==> config.mk <==
export PLATFORM = asap7
export DESIGN_NAME = alu_iter_sequencer
export DESIGN_NICKNAME = d
export VERILOG_FILES = /design/src/rtl/alu_iter_sequencer.sv
export SDC_FILE = /design/constraint.sdc
export NUM_CORES = 1
export LEC_CHECK = 0
export ABC_AREA = 1
export BUFFER_PORTS_ARGS = -buffer_cell BUFx4_ASAP7_75t_R
export CAP_MARGIN = 5
export CORE_MARGIN = 1
export CORE_UTILIZATION = 61
export CORNER = WC
export CTS_BUF_LIST = BUFx16f_ASAP7_75t_R
export DETAILED_ROUTE_END_ITERATION = 16
export PLACE_DENSITY = 0.95
export SETUP_SLACK_MARGIN = 15.0
export SLEW_MARGIN = 15
export SYNTH_ARGS = -nofsm -noshare
export SYNTH_HDL_FRONTEND = slang
export SYNTH_SLANG_ARGS = --single-unit
==> constraint.sdc <==
# times in ps, capacitances in fF
create_clock -name clk -period 1185 [get_ports clk]
set_input_delay 0 -clock clk [delete_from_list [all_inputs] [get_ports clk]]
set_output_delay 0 -clock clk [all_outputs]
set_load 0.5 [all_outputs]
==> src/rtl/alu_iter_sequencer.sv <==
// Shares one ALU between the EX stage and an iterative MULTU/DIVU engine.
// The engine takes the ALU for WIDTH add/sub steps, then updates HI/LO.
module alu_iter_sequencer #(
  parameter int unsigned WIDTH  = 32,
  parameter logic [3:0]  OP_ADD = 4'b0010,
  parameter logic [3:0]  OP_SUB = 4'b0110
) (
  input  logic             clk,
  input  logic             reset,
  input  logic             start,
  input  logic             op_div,
  input  logic [WIDTH-1:0] op_a,
  input  logic [WIDTH-1:0] op_b,
  input  logic [WIDTH-1:0] ex_a,
  input  logic [WIDTH-1:0] ex_b,
  input  logic [3:0]       ex_ctrl,
  output logic [WIDTH-1:0] ex_result,
  output logic             ex_zero,
  output logic [WIDTH-1:0] alu_a,
  output logic [WIDTH-1:0] alu_b,
  output logic [3:0]       alu_ctrl,
  input  logic [WIDTH-1:0] alu_result,
  input  logic             alu_zero,
  output logic             busy,
  output logic             done,
  output logic [WIDTH-1:0] hi,
  output logic [WIDTH-1:0] lo
);

  localparam int unsigned CW = (WIDTH > 1) ? $clog2(WIDTH) : 1;
  localparam logic [CW-1:0] LAST_ITER = CW'(WIDTH - 1);

  typedef enum logic [1:0] {
    S_IDLE,
    S_MUL,
    S_DIV,
    S_DONE
  } state_e;

  state_e           state_q, state_d;
  logic [CW-1:0]    cnt_q, cnt_d;
  logic [WIDTH-1:0] w_hi_q, w_hi_d;   // MULTU: P_hi / DIVU: remainder R
  logic [WIDTH-1:0] w_lo_q, w_lo_d;   // MULTU: P_lo (multiplier) / DIVU: quotient Q
  logic [WIDTH-1:0] opnd_q, opnd_d;   // MULTU: multiplicand / DIVU: divisor
  logic [WIDTH-1:0] hi_q, hi_d;
  logic [WIDTH-1:0] lo_q, lo_d;
  logic             busy_q, busy_d;
  logic             done_q, done_d;

  logic             mul_carry;
  logic [WIDTH:0]   div_rext;
  logic             div_take;
  logic [WIDTH-1:0] step_hi;
  logic [WIDTH-1:0] step_lo;

  // ALU results go straight back to EX; EX ignores them while stalled.
  assign ex_result = alu_result;
  assign ex_zero   = alu_zero;
  assign busy      = busy_q;
  assign done      = done_q;
  assign hi        = hi_q;
  assign lo        = lo_q;

  // One iteration of either algorithm, using the shared ALU's result.
  always_comb begin
    mul_carry = (alu_result < w_hi_q);
    div_rext  = {w_hi_q, w_lo_q[WIDTH-1]};
    div_take  = div_rext[WIDTH] | (div_rext[WIDTH-1:0] >= opnd_q);
    if (state_q == S_DIV) begin
      step_hi = div_take ? alu_result : div_rext[WIDTH-1:0];
      step_lo = {w_lo_q[WIDTH-2:0], div_take};
    end else if (w_lo_q[0]) begin
      step_hi = {mul_carry, alu_result[WIDTH-1:1]};
      step_lo = {alu_result[0], w_lo_q[WIDTH-1:1]};
    end else begin
      step_hi = {1'b0, w_hi_q[WIDTH-1:1]};
      step_lo = {w_hi_q[0], w_lo_q[WIDTH-1:1]};
    end
  end

  always_comb begin
    alu_a    = ex_a;
    alu_b    = ex_b;
    alu_ctrl = ex_ctrl;
    if (busy_q) begin
      alu_b = opnd_q;
      if (state_q == S_DIV) begin
        alu_a    = div_rext[WIDTH-1:0];
        alu_ctrl = OP_SUB;
      end else begin
        alu_a    = w_hi_q;
        alu_ctrl = OP_ADD;
      end
    end
  end

  always_comb begin
    // NOTE: every _d defaults to its _q first, so no path through the case leaves a latch.
    state_d = state_q;
    cnt_d   = cnt_q;
    w_hi_d  = w_hi_q;
    w_lo_d  = w_lo_q;
    opnd_d  = opnd_q;
    hi_d    = hi_q;
    lo_d    = lo_q;

    case (state_q)
      S_IDLE, S_DONE: begin
        if (start) begin
          state_d = op_div ? S_DIV : S_MUL;
          cnt_d   = '0;
          w_hi_d  = '0;
          w_lo_d  = op_div ? op_a : op_b;
          opnd_d  = op_div ? op_b : op_a;
        end else begin
          state_d = S_IDLE;
        end
      end
      S_MUL, S_DIV: begin
        w_hi_d = step_hi;
        w_lo_d = step_lo;
        cnt_d  = cnt_q + 1'b1;
        if (cnt_q == LAST_ITER) begin
          state_d = S_DONE;
          cnt_d   = '0;
          hi_d    = step_hi;
          lo_d    = step_lo;
        end
      end
      default: state_d = S_IDLE;
    endcase

    busy_d = (state_d == S_MUL) || (state_d == S_DIV);
    done_d = (state_d == S_DONE);
  end

  // NOTE: state registers use non-blocking assignment so all flops update from the same pre-edge values.
  always_ff @(posedge clk) begin
    if (reset) begin
      state_q <= S_IDLE;
      cnt_q   <= '0;
      w_hi_q  <= '0;
      w_lo_q  <= '0;
      opnd_q  <= '0;
      hi_q    <= '0;
      lo_q    <= '0;
      busy_q  <= 1'b0;
      done_q  <= 1'b0;
    end else begin
      state_q <= state_d;
      cnt_q   <= cnt_d;
      w_hi_q  <= w_hi_d;
      w_lo_q  <= w_lo_d;
      opnd_q  <= opnd_d;
      hi_q    <= hi_d;
      lo_q    <= lo_d;
      busy_q  <= busy_d;
      done_q  <= done_d;
    end
  end

endmodule
# Word-level counts from Yosys, hierarchy flattened

Index checks and enable logic that the tools add are counted.
Widths: inputs -> output; s select.

Add/sub/neg operators: 1
Equality and inequality tests: 8
Reductions and logical operators: 6
Bitwise logic cells: 1
Order comparisons: 2
Multiplexer cells: 23

Operators with widths:

| cell                | number |
|---|---|
| $mux 32             | 12 |
| $pmux 32 s2         | 2 |
| $ge 32x32->1        | 1 |
| $lt 32x32->1        | 1 |
| $mux 5              | 2 |
| $pmux 5 s2          | 1 |
| $eq 2x2->1 const B  | 4 |
| $mux 2              | 3 |
| $add 5x1->5 const B | 1 |
| $eq 5x5->1 const B  | 1 |
| $eq 2x1->1 const B  | 2 |
| $mux 4              | 1 |
| $pmux 2 s2          | 1 |
| $reduce_and 2->1    | 2 |
| $reduce_or 2->1     | 2 |
| $mux 3              | 1 |
| $logic_not 2->1     | 1 |
| $ne 2x2->1 const B  | 1 |
| $logic_or 1x1->1    | 1 |
| $or 1x1->1          | 1 |

Word-level logic and storage cells: 50
Register bits: 169
Input port bits: 169
Output and inout port bits: 167

# Depth between registers and ports, before layout

Gate-level depths: netlist (run 1).

Depth after elaboration: 5
Gate-level depth with buffers: 13

# Worst setup path before layout (run 1)

No wires, ideal clock.

Path type: register to register
Start: reg w_hi_q[12]
End: reg hi_q[10] (netlist: hi[10])
Slack: 705.4 ps
Path buffers: 1
Data required time: 1155.1 ps
Stages on the path, launching flop included: 12
Library setup time: 29.9 ps
Arrival time: 449.7 ps
Path through: DFFHQNx1 XNOR2x2 NAND2x1 NOR2x2 NAND2x2 AOI21x1 OAI21x1 BUFx6f AOI21x1 AOI21x1 NOR2x1 AOI21x1

Word-level cells in the longest chain between the ends: 4

RTL lines:

| element                | line | source |
|---|---|---|
| from (decl)            | 42   | `logic [WIDTH-1:0] w_hi_q, w_hi_d;` |
| from (signal assigned) | 152  | `w_hi_q <= w_hi_d;` |
| $ge 32x32->1           | 68   | `div_take = div_rext[WIDTH] \| (div_rext[WIDTH-1:0] >= opnd_q);` |
| $or 1x1->1             | 68   |  |
| $mux 32                | 70   | `step_hi = div_take ? alu_result : div_rext[WIDTH-1:0];` |
| $mux 32                | 69   | `if (state_q == S_DIV) begin` |
| to (signal assigned)   | 155  | `hi_q <= hi_d;` |
| to (decl)              | 45   | `logic [WIDTH-1:0] hi_q, hi_d;` |

No other way between the ends.
A chain may end at the register's enable or synchronous reset.

# Final worst setup path (run 1)

Start: reg state_q[0]
End: reg w_hi_q[16]

Word-level cells in the longest chain between the ends: 3
Elaborated cells on any way between the ends: 9

RTL lines:

| element                                    | line    | source |
|---|---|---|
| from (decl)                                | 40      | `state_e state_q, state_d;` |
| from (signal assigned)                     | 150     | `state_q <= state_d;` |
| $eq 2x2->1 (tied with other cells)         | 69, 107 |  |
| $mux 32 or $reduce_or 2->1 (tied branches) | 69, 107 |  |
| $pmux 32 s2 or $ne 2x2->1 (tied branches)  | n/a     |  |

Parallel ways exist; a longest one is shown, timed or not.

==> results of run 1 <==
==> sequential cells by signal, indices dropped and copies added (netlist names) <==
name	flops
state_q	2
cnt_q	5
lo	32
opnd_q	32
busy	1
w_hi_q	32
done	1
w_lo_q	32
hi	32
==> final cells by class <==
cell class | instances | area [µm²]
multi-input combinational | 1187 | 122
fill | 1385 | 78.7
sequential | 169 | 49.3
timing repair buffer | 396 | 39.2
inverter | 180 | 8.14
clock buffer | 21 | 6.74
tap | 130 | 3.79
clock inverter | 11 | 2.65
==> layer usage <==
metal | routed length [µm] | share of wire (%) | GRT usage (%)
M7 | 0 | 0 | 0
M6 | 0 | 0 | 0
M5 | 221 | 4.4 | 3.84
M4 | 790 | 16 | 5.62
M3 | 2460 | 48 | 31.6
M2 | 1600 | 32 | 33.1
==> kinds of logic after synthesis <==
| kind of cell | after synthesis | share of synthesized area, % |
|---|---|---|
| buf+inv | 344 | 11.1 |
| compound gates | 694 | 38.5 |
| fa+ha+maj | 8 | 0.544 |
| xor+xnor | 38 | 3.25 |
| simple gates | 447 | 21.1 |
| flops | 169 | 25.5 |
==> through the flow <==
stage,hold slack [ps],setup slack (ps),area [µm²],total power [mW]
global route,0.0135,370,232,0.531
CTS,0.0130,421,231,0.515
global placement,0.0130,446,219,0.347
floorplan,19.1,705,193,0.315
detailed placement,0.0130,437,219,0.350
finish,-0.181,377,232,0.520
==> worst paths after layout <==
kind	cells after the start	from	slack (ps)	endpoint
worst min register to register	1	lo[7]$_SDFFE_PP0P_	78	lo[7]$_SDFFE_PP0P_
worst min-delay path	4	op_b[22]	-0.2	w_lo_q[22]$_SDFFE_PP0P_
worst max register to register	10	state_q[0]$_SDFF_PP0_	377	w_hi_q[16]$_SDFFE_PP0P_
worst max-delay path	10	state_q[0]$_SDFF_PP0_	377	w_hi_q[16]$_SDFFE_PP0P_
==> layout by cell type, fill, tap and decap left out, drive strengths merged, types with 4 or more instances in the layout <==
| cell | synthesis | layout |
|---|---|---|
| NAND3 | 7 | 7 |
| AOI22 | 7 | 7 |
| AO21 | 222 | 222 |
| XNOR2 | 23 | 23 |
| XOR2 | 15 | 15 |
| OAI22 | 29 | 29 |
| NAND2 | 118 | 118 |
| OAI21 | 51 | 51 |
| OR2 | 13 | 13 |
| AOI21 | 188 | 188 |
| BUF | 164 | 417 |
| AND2 | 82 | 82 |
| INV | 180 | 184 |
| OA21 | 146 | 146 |
| NOR2 | 190 | 190 |
| OA211 | 10 | 10 |
| MAJ | 8 | 8 |
| NOR3 | 4 | 4 |
| AND3 | 29 | 29 |
| AO22 | 34 | 34 |
| DFFHQN | 169 | 169 |
| CKINVDC | 0 | 7 |
==> power by group through the flow <==
stage	registers [mW]	logic, mW	clock network [mW]
finish	0.164	0.191	0.166
CTS	0.163	0.187	0.165
floorplan	0.160	0.155	0
global placement	0.167	0.180	0
detailed placement	0.167	0.183	0
global route	0.164	0.197	0.170
==> tightest hold or removal path, delay by kind of cell <==
family                 cells  cell delay, ps
AO/OA/AOI/OAI              3              71
buffers and inverters      1              35
==> results by group, run 1 <==
Timing
  • Final setup fails: 0
  • Hold Vio Cnt, Final: 1
  • Unrepaired setup endpoints after global routing: false
  • Worst Clk Skew: 9.29 ps
  • Max_slew headroom: 12.7%
  • Transition time of the tightest slew-check pin: 279 ps
  • Final setup TNS: 0 ps
  • Crit path time final: 808 ps
  • Final worst-path cycle share: 68.2%
  • Min Hold Slack: -0.181 ps
  • Slew Viols, Final: 0
  • Fmax: 1240 MHz

Power and ir drop
  • Psw: 0.179 mW
  • Worst VDD drop: 1640 µV
  • Clk network pwr share: 31.9%
  • Net Sw Frac: 34.5%
  • Int Pwr: 0.338 mW
  • Lkg Pwr: 3280 nW
  • Comb pwr share: 36.6%
  • Seq pwr share: 31.5%
  • Power per cell area: 2240 mW/mm²

Drt
  • Wirelength per Cell: 2.42 µm
  • Drt initial violations: 298
  • Via count: 16300
  • Detail Route Antenna Nets: 0
  • Drt total wl: 5.07 mm
  • Residual DRC: 0
  • First-pass DRT Iterations: 4
  • Ratio of routed vias to standard cells: 7.80

Worst setup path
  • WP data arrival: 876 ps
  • Crit path buf inv count: 4
  • Kind of critical path: reg2reg
  • Critical-path maximum fanout: 99
  • Worst Setup Start Kind: flip-flop
  • Worst path cell trace: INVx1 -> NOR2x1 -> BUFx2 -> BUFx6f -> NOR2x1 -> BUFx2 -> AO21x1 -> OA21x2 -> OAI21x1 -> AOI21x1
  • Slowest CP cell: BUFx6f
  • Worst setup EP type: flip-flop
  • CP top delay family: buffers and inverters
  • Data required, critical path: 1254 ps
  • Max incr delay on CP: 141 ps

Cells and area
  • Synth-to-layout area growth: 20.3%
  • Share of cells above drive strength 1: 37.8%
  • Nets: 2120
  • Final core area utilization: 74.7%
  • Post-Layout Cell Count: 2094
  • # diodes: 0

Yosys
  • Area share of the largest cell type after synthesis: 25.5%
  • Post-Synthesis Cells: 1700
  • Synth cell count leaders: 222 x AO21x1, 188 x AOI21x1, 185 x NOR2x1
  • Yosys reg bits: 169
  • Yosys warns: 1
  • Synth Flop Type: DFFHQNx1
  • Dominant cell type by area after synthesis: DFFHQNx1
  • Count leader, synth: AO21x1
  • Syn avg cell area: 0.114 µm²
  • Mapped cell area: 193 µm²
  • Syn nets: 1869
  • Post-synth cell types: 38
  • FFs w/ async S/R, synth: 0%
  • Top cells by area, synth: DFFHQNx1 26%, AOI21x1 11%, AO21x1 10%
  • Seq/Total Area, Yosys: 25.5%

Floorplanning
  • Die outline width: 19.8 µm
  • Die Ht: 19.8 µm
  • Core area: 311 µm²
  • Starting Density: 62.1%
  • Num ports: 336
  • Placement row count: 65
  • Die area: 392 µm²

Clock tree
  • Hold buffers post-CTS: 42
  • Worst-case clock buffer depth: 2
  • CTS tree: built
  • Clk slew on worst S/H paths: 22 ps
  • Num CTS Buffers: 17
  • TritonCTS sink count: 169
  • Clk Latency, worst-skew pair: 86 ps
  • Htree depth: 4
  • Post-CTS Resized: 0
  • Setup Buffers After CTS: 0
  • Root Buffer: BUFx16f

GRT
  • Vias in the first global route: 15200
  • Global-route wire length before repair: 7.74 mm
  • GRT Total Usage: 15.3%
  • Pin count of the biggest net entering global routing: 100
  • Grt total ovfl: 0

Placed design
  • Placed insts: 2015
  • Placer Congestion: 0.588
  • Port Buffers: 333
  • Dpl hpwl: 3.67 mm

Min path
  • Worst min-delay path class: in2reg

Status
  • Failing checks: hold timing
  • Outcome: finished, violations left

Run
  • Max-cap violations: 0
No activity file was read; power rests on OpenSTA's default activity.
==> inputs of run 2 (changes only) <==
--- a/config.mk
+++ b/config.mk
@@ -9,11 +9,11 @@
 export BUFFER_PORTS_ARGS = -buffer_cell BUFx4_ASAP7_75t_R
 export CAP_MARGIN = 5
 export CORE_MARGIN = 1
-export CORE_UTILIZATION = 61
+export CORE_UTILIZATION = 56
 export CORNER = WC
 export CTS_BUF_LIST = BUFx16f_ASAP7_75t_R
 export DETAILED_ROUTE_END_ITERATION = 16
-export PLACE_DENSITY = 0.95
+export PLACE_DENSITY = 0.9
 export SETUP_SLACK_MARGIN = 15.0
 export SLEW_MARGIN = 15
 export SYNTH_ARGS = -nofsm -noshare
==> constraint.sdc (replaced) <==
# times in ps, capacitances in fF
create_clock -name clk -period 810 [get_ports clk]
set_input_delay 0 -clock clk [delete_from_list [all_inputs] [get_ports clk]]
set_output_delay 0 -clock clk [all_outputs]
set_load 0.5 [all_outputs]
==> run 2 against run 1 <==
  * The flow now finishes without violations
  * Non-clock buffer count is 25 higher
  * Combinational power is 46% higher
  * Clock power is 37% higher
  * Fmax is 21% higher
  * Die area is 8.0% higher
  * Global-route usage is 1.4 points lower
  * Worst hold slack better by 0.19 ps
  * First-iteration DRC count is 9.7% higher
==> results by group, run 2 (same netlist as run 1, synthesis figures left out) <==
Power and ir drop
  • Worst VDD drop: 2060 µV (+26%)
  • Power per cell area: 3190 mW/mm² (+42%)
  • Lkg Pwr: 3320 nW (+1.4%)

Drt
  • Drt initial violations: 327 (+9.7%)
  • Via count: 16000 (-2.2%)
  • First-pass DRT Iterations: 4 (unchanged)
  • Wirelength per Cell: 2.32 µm (-4.3%)
  • Residual DRC: 0 (unchanged)
  • Detail Route Antenna Nets: 0 (unchanged)
  • Drt total wl: 4.93 mm (-2.8%)
  • Ratio of routed vias to standard cells: 7.52 (-3.6%)

Placed design
  • Dpl ws: 164 ps (-273 ps)
  • Dpl hpwl: 3.63 mm (-1.1%)
  • Instance area after placement: 220 µm² (+0.41%)
  • Placer Congestion: 0.593 (+0.82%)
  • Port Buffers: 333 (unchanged)

Timing
  • Final worst-path cycle share: 82.3% (+14 points)
  • Transition time of the tightest slew-check pin: 246 ps (-33.6 ps)
  • Worst Clk Skew: 7.20 ps (-2.09 ps)
  • Hold Vio Cnt, Final: 0 (-1)
  • Final Worst Setup Slack: 143 ps (-234 ps)
  • Final setup fails: 0 (unchanged)
  • Crit path time final: 667 ps (-141 ps)
  • Fmax: 1500 MHz (+21%)
  • Final setup TNS: 0 ps (unchanged)
  • Unrepaired setup endpoints after global routing: false
  • Min Hold Slack: 0.0115 ps (+0.192 ps)
  • Max_slew headroom: 23.2% (+10 points)
  • Slew Viols, Final: 0 (unchanged)

Clock tree
  • CTS tree: built
  • Htree depth: 4 (unchanged)
  • Clk Latency, worst-skew pair: 84 ps (-2 ps)
  • Clk slew on worst S/H paths: 19 ps (-4 ps)
  • Root Buffer: BUFx16f
  • Worst-case clock buffer depth: 2 (unchanged)
  • Num CTS Buffers: 17 (unchanged)
  • TritonCTS sink count: 169 (unchanged)
  • Post-CTS Resized: 0 (unchanged)

Floorplanning
  • Placement row count: 68 (+4.6%)
  • Num ports: 336 (unchanged)
  • Starting Density: 56.8% (-5.3 points)
  • Die area: 423 µm² (+8.0%)
  • Die Ht: 20.6 µm (+3.9%)
  • Die outline width: 20.6 µm (+3.9%)
  • Core area: 340 µm² (+9.4%)

GRT
  • GRT Total Usage: 13.8% (-1.4 points)
  • Global-route wire length before repair: 7.69 mm (-0.68%)
  • Pin count of the biggest net entering global routing: 82 (-18%)
  • Vias in the first global route: 15100 (-0.55%)
  • Grt total ovfl: 0 (unchanged)

Cells and area
  • Commonest non-fill, non-tap cell in the layout: BUFx4
  • Share of cells above drive strength 1: 38.4% (+0.63 points)
  • Most frequent cells in the layout: 332 x BUFx4, 222 x AO21x1, 188 x AOI21x1
  • Final instance area: 233 µm² (+0.48%)
  • Nets: 2145 (+1.2%)
  • Synth-to-layout area growth: 20.8%
  • # diodes: 0 (unchanged)
  • Fill cells: 1687 (+22%)

Worst setup path
  • Kind of critical path: reg2reg
  • Worst setup EP type: flip-flop
  • Data required, critical path: 864 ps (-390 ps)
  • Critical-path maximum fanout: 20 (-80%)
  • Worst Setup Start Kind: flip-flop
  • WP data arrival: 721 ps (-156 ps)

Run
  • Max-cap violations: 0 (unchanged)

Min path
  • Worst min-delay path class: in2out

Status
  • Outcome: finished, final reports clean
[run 2: cell types whose count changed in the layout (fill, tap and decap cells not counted), sizes merged]
cell     delta
BUF        +24
CKINVDC     -5
INV         +6
[run 2: layer usage]
layer,global-route usage (%),wire length (µm)
M7,0,0
M6,0,0
M5,3.89,198
M4,4.11,651
M3,27.9,2370
M2,31.3,1710
[run 2: path summary, 6_finish.rpt]
path | startpoint | to | slack [ps] | depth (start not counted)
setup / recovery | w_hi_q[6]$_SDFFE_PP0P_ | w_hi_q[19]$_SDFFE_PP0P_ | 143 | 11
hold / removal | alu_zero | ex_zero | 0.01 | 0
setup reg to reg | w_hi_q[6]$_SDFFE_PP0P_ | w_hi_q[19]$_SDFFE_PP0P_ | 143 | 11
hold reg to reg | lo[27]$_SDFFE_PP0P_ | lo[27]$_SDFFE_PP0P_ | 78 | 1
[run 2: final cells by class]
cell class,count,area (µm²),share of cell area [%]
clock buffers,20,6.42,2.75
clock inverters,12,1.44,0.619
inverters,180,8.12,3.48
multi-input cells,1187,122,52.4
flip-flops and latches,169,49.3,21.1
well taps,136,3.97,1.70
repair buffers,421,41.7,17.9
[run 2: critical path, cell delays in order, from the launching register on]
cell,delay [ps]
DFFHQNx1,114
INVx1,59
NAND2x1,33
AOI21x1,25
AOI21x1,33
AOI21x1,25
OAI21x1,112
BUFx5,106
AOI21x1,29
AOI21x1,40
OAI21x1,23
AOI21x1,24
[run 2: what timing repair did]
| item | CTS | global route |
|---|---|---|
| hold buffers | 61 | 0 |
| setup buffers | 0 | 0 |
| hold endpoints to repair | 77 | 0 |
[run 2: power breakdown]
part / total [mW] / internal [mW] / switching, mW
Clock: 0.227 / 0.138 / 0.0892
Combinational: 0.279 / 0.131 / 0.145
Sequential: 0.237 / 0.217 / 0.0194
[run 2: stage by stage]
step | instances | util [%] | power (mW)
after floorplan | 1700 | - | 0.460
after global placement | 2028 | 64.6 | 0.509
after detailed placement | 2028 | 64.6 | 0.513
after CTS | 2121 | 68.2 | 0.740
after global routing | 2125 | 68.6 | 0.762
final | 2125 | 68.6 | 0.744
==> inputs of run 3 (changes only) <==
==> constraint.sdc (replaced) <==
# times in ps, capacitances in fF
create_clock -name clk -period 690 [get_ports clk]
set_input_delay 0 -clock clk [delete_from_list [all_inputs] [get_ports clk]]
set_output_delay 0 -clock clk [all_outputs]
set_load 0.5 [all_outputs]
==> run 3 against run 2 <==
  * Combinational power grew 18%
  * Clock skew grew 0.49 ps
  * Via count grew 1.0%
  * Core utilization is essentially flat
  * Cell area is essentially flat
  * Critical endpoint is now hi[30]$_SDFFE_PP0P_
  * Highest routed layer unchanged
==> results by group, run 3 (same netlist as run 1, synthesis figures left out) <==
GRT
  • Vias in the first global route: 14900 (-1.5%)
  • GRT Total Usage: 14.0% (+0.19 points)
  • Global-route wire length before repair: 7.76 mm (+0.96%)
  • Pin count of the biggest net entering global routing: 67 (-18%)
  • Grt total ovfl: 0 (unchanged)

Power and ir drop
  • Clk network pwr share: 30.3% (-0.2 points)
  • Net Sw Frac: 34.8% (+0.65 points)
  • Comb pwr share: 37.7% (about the same)
  • Int Pwr: 0.564 mW (+16%)
  • Power per cell area: 3730 mW/mm² (+17%)
  • Lkg Pwr: 3310 nW (-0.37%)
  • Worst VDD drop: 2700 µV (+31%)
  • Seq pwr share: 31.9% (about the same)
  • Psw: 0.303 mW (+19%)

Placed design
  • Port Buffers: 333 (unchanged)
  • Placed insts: 2033 (+0.25%)
  • Placer Congestion: 0.604 (+1.8%)
  • Dpl hpwl: 3.69 mm (+1.7%)
  • Instance area after placement: 220 µm² (+0.19%)

Min path
  • WHS Path Cells: 0 (unchanged)
  • Worst min-delay path class: in2out

Worst setup path
  • Worst r2r src: w_hi_q[22]$_SDFFE_PP0P_
  • WP data arrival: 666 ps (-55 ps)
  • R2R depth: 12 (+1)
  • Reg-to-reg setup timing slack: 77 ps (-66 ps)
  • Worst Setup Start Kind: flip-flop
  • Worst path cell trace: XOR2x2 -> NOR2x2 -> NAND2x1 -> NOR2x1 -> NAND2x1 -> NOR2x1 -> OAI21x1 -> BUFx2 -> AOI21x1 -> AOI21x1 -> NOR2x1 -> AOI21x1
  • Critical-path maximum fanout: 20 (unchanged)
  • Max incr delay on CP: 107 ps (-7 ps)
  • Kind of critical path: reg2reg
  • Setup crit end: hi[30]$_SDFFE_PP0P_
  • Reg-to-Reg End: hi[30]$_SDFFE_PP0P_
  • Worst setup EP type: flip-flop
  • Slowest CP cell: DFFHQNx1
  • Critical Path Start: w_hi_q[22]$_SDFFE_PP0P_
  • Data required, critical path: 743 ps (-121 ps)

Drt
  • Residual DRC: 0 (unchanged)
  • First-pass DRT Iterations: 4 (unchanged)
  • Detail Route Antenna Nets: 0 (unchanged)
  • Ratio of routed vias to standard cells: 7.60 (+1.1%)
  • Top Layer Used: M5
  • M4 wire len: 681 µm (+4.6%)
  • Via count: 16200 (+1.0%)
  • Drt total wl: 4.99 mm (+1.3%)
  • Routed M3 length: 2.40 mm (+1.5%)
  • Drt initial violations: 342 (+4.6%)
  • Wirelength per Cell: 2.35 µm (+1.4%)
  • WL M2: 1.71 mm (about the same)

Clock tree
  • Num CTS Buffers: 17 (unchanged)
  • TritonCTS sink count: 169 (unchanged)
  • Clk Latency, worst-skew pair: 84 ps (about the same)
  • Root Buffer: BUFx16f
  • CTS tree: built
  • Worst-case clock buffer depth: 2 (unchanged)
  • Clk slew on worst S/H paths: 20 ps (+2 ps)
  • Htree depth: 4 (unchanged)

Status
  • Outcome: finished, final reports clean

Cells and area
  • Most frequent cells in the layout: 332 x BUFx4, 222 x AO21x1, 188 x AOI21x1
  • Fill cells: 1686 (-0.059%)
  • Synth-to-layout area growth: 20.9% (about the same)
  • Area of the multi-input gates: 122 µm² (unchanged)
  • Post-Layout Cell Count: 2124 (-0.047%)
  • Commonest non-fill, non-tap cell in the layout: BUFx4
  • Final instance area: 233 µm² (about the same)
  • Nets: 2144 (-0.047%)
  • Register area: 49.3 µm² (unchanged)
  • Share of cells above drive strength 1: 38.5% (+0.070 points)
  • # diodes: 0 (unchanged)

Timing
  • Unrepaired setup endpoints after global routing: false
  • Transition time of the tightest slew-check pin: 239 ps (-7.24 ps)
  • Hold Vio Cnt, Final: 0 (unchanged)
  • Worst Clk Skew: 7.69 ps (+0.486 ps)
  • Final setup TNS: 0 ps (unchanged)
  • Slew Viols, Final: 0 (unchanged)
  • Fmax: 1630 MHz (+8.8%)
  • Min Hold Slack: 0.0117 ps (+0.000234 ps)
  • Final worst-path cycle share: 88.8% (+6.5 points)
  • Final setup fails: 0 (unchanged)
  • Crit path time final: 613 ps (-53.9 ps)
  • Max_slew headroom: 25.5% (+2.3 points)

Floorplanning
  • Die outline width: 20.6 µm (unchanged)
  • Num ports: 336 (unchanged)
  • Starting Density: 56.8% (unchanged)
  • Die Ht: 20.6 µm (unchanged)
  • Die area: 423 µm² (unchanged)
  • Placement row count: 68 (unchanged)
  • Core area: 340 µm² (unchanged)

Run
  • Max-cap violations: 0 (unchanged)
==> run 3: changes by cell type in the layout (fill, tap and decap cells not counted) <==
cell	delta
BUFx4f	+1
INVx6	-1
INVx1	-2
INVx3	+1
BUFx16f	-3
BUFx2	-4
BUFx3	+5
BUFx12	-1
CKINVDCx5p33	+2
BUFx6f	+3
CKINVDCx8	+1
BUFx5	-4
BUFx12f	+1
==> run 3: metrics by stage <==
stage	util, %	setup slack (ps)	total power, mW
finish	68.6	76.9	0.871
global placement	64.7	108	0.598
global route	68.6	67.1	0.892
CTS	68.4	88.9	0.866
floorplan	-	210	0.539
detailed placement	64.7	103	0.602
==> run 3: layout make-up <==
type | count | share of cell area, %
repair buffers | 420 | 17.7
flip-flops and latches | 169 | 21.1
clock inverters | 13 | 0.975
multi-input cells | 1187 | 52.4
clock buffers | 19 | 2.61
inverters | 180 | 3.48
well taps | 136 | 1.70
==> run 3: metal layers <==
| layer | track usage [%] | vias up |
|---|---|---|
| M2 | 31.3 | 8485 |
| M7 | 0 | - |
| M6 | 0 | 0 |
| M4 | 4.66 | 230 |
| M3 | 28.5 | 1300 |
| M5 | 3.70 | 0 |
| M1 | - | 6138 |
==> run 3: worst min-delay path by stage <==
stage	start	to	slack (ps)
finish	alu_zero	ex_zero	0.01
global route	alu_zero	ex_zero	0.01
CTS	alu_zero	ex_zero	0.01
detailed placement	alu_zero	ex_zero	0.01
global placement	alu_zero	ex_zero	0.01
floorplan	alu_result[0]	ex_result[0]	19
==> run 3: power groups by stage <==
stage          clock [mW]  combinational [mW]  sequential (mW)
2_1_floorplan           0               0.264            0.275
3_3_place_gp            0               0.314            0.284
3_5_place_dp            0               0.318            0.284
4_1_cts             0.264               0.324            0.278
5_1_grt             0.271               0.342            0.279
6_report            0.264               0.329            0.278
==> run 3: critical path: cells and delay by family, from the launching register on <==
family                 cells  cell delay [ps]
XOR/XNOR                   1               80
AO/OA/AOI/OAI              4              114
AND/OR/NAND/NOR            6              163
flip-flops                 1              107
buffers and inverters      1              105
==> run 3: timing repair <==
item                                   in CTS  in global routing
setup buffers                               0                  0
endpoints found under the hold margin      57                  0
hold buffers                               55                  0
resized for setup                           0                  0
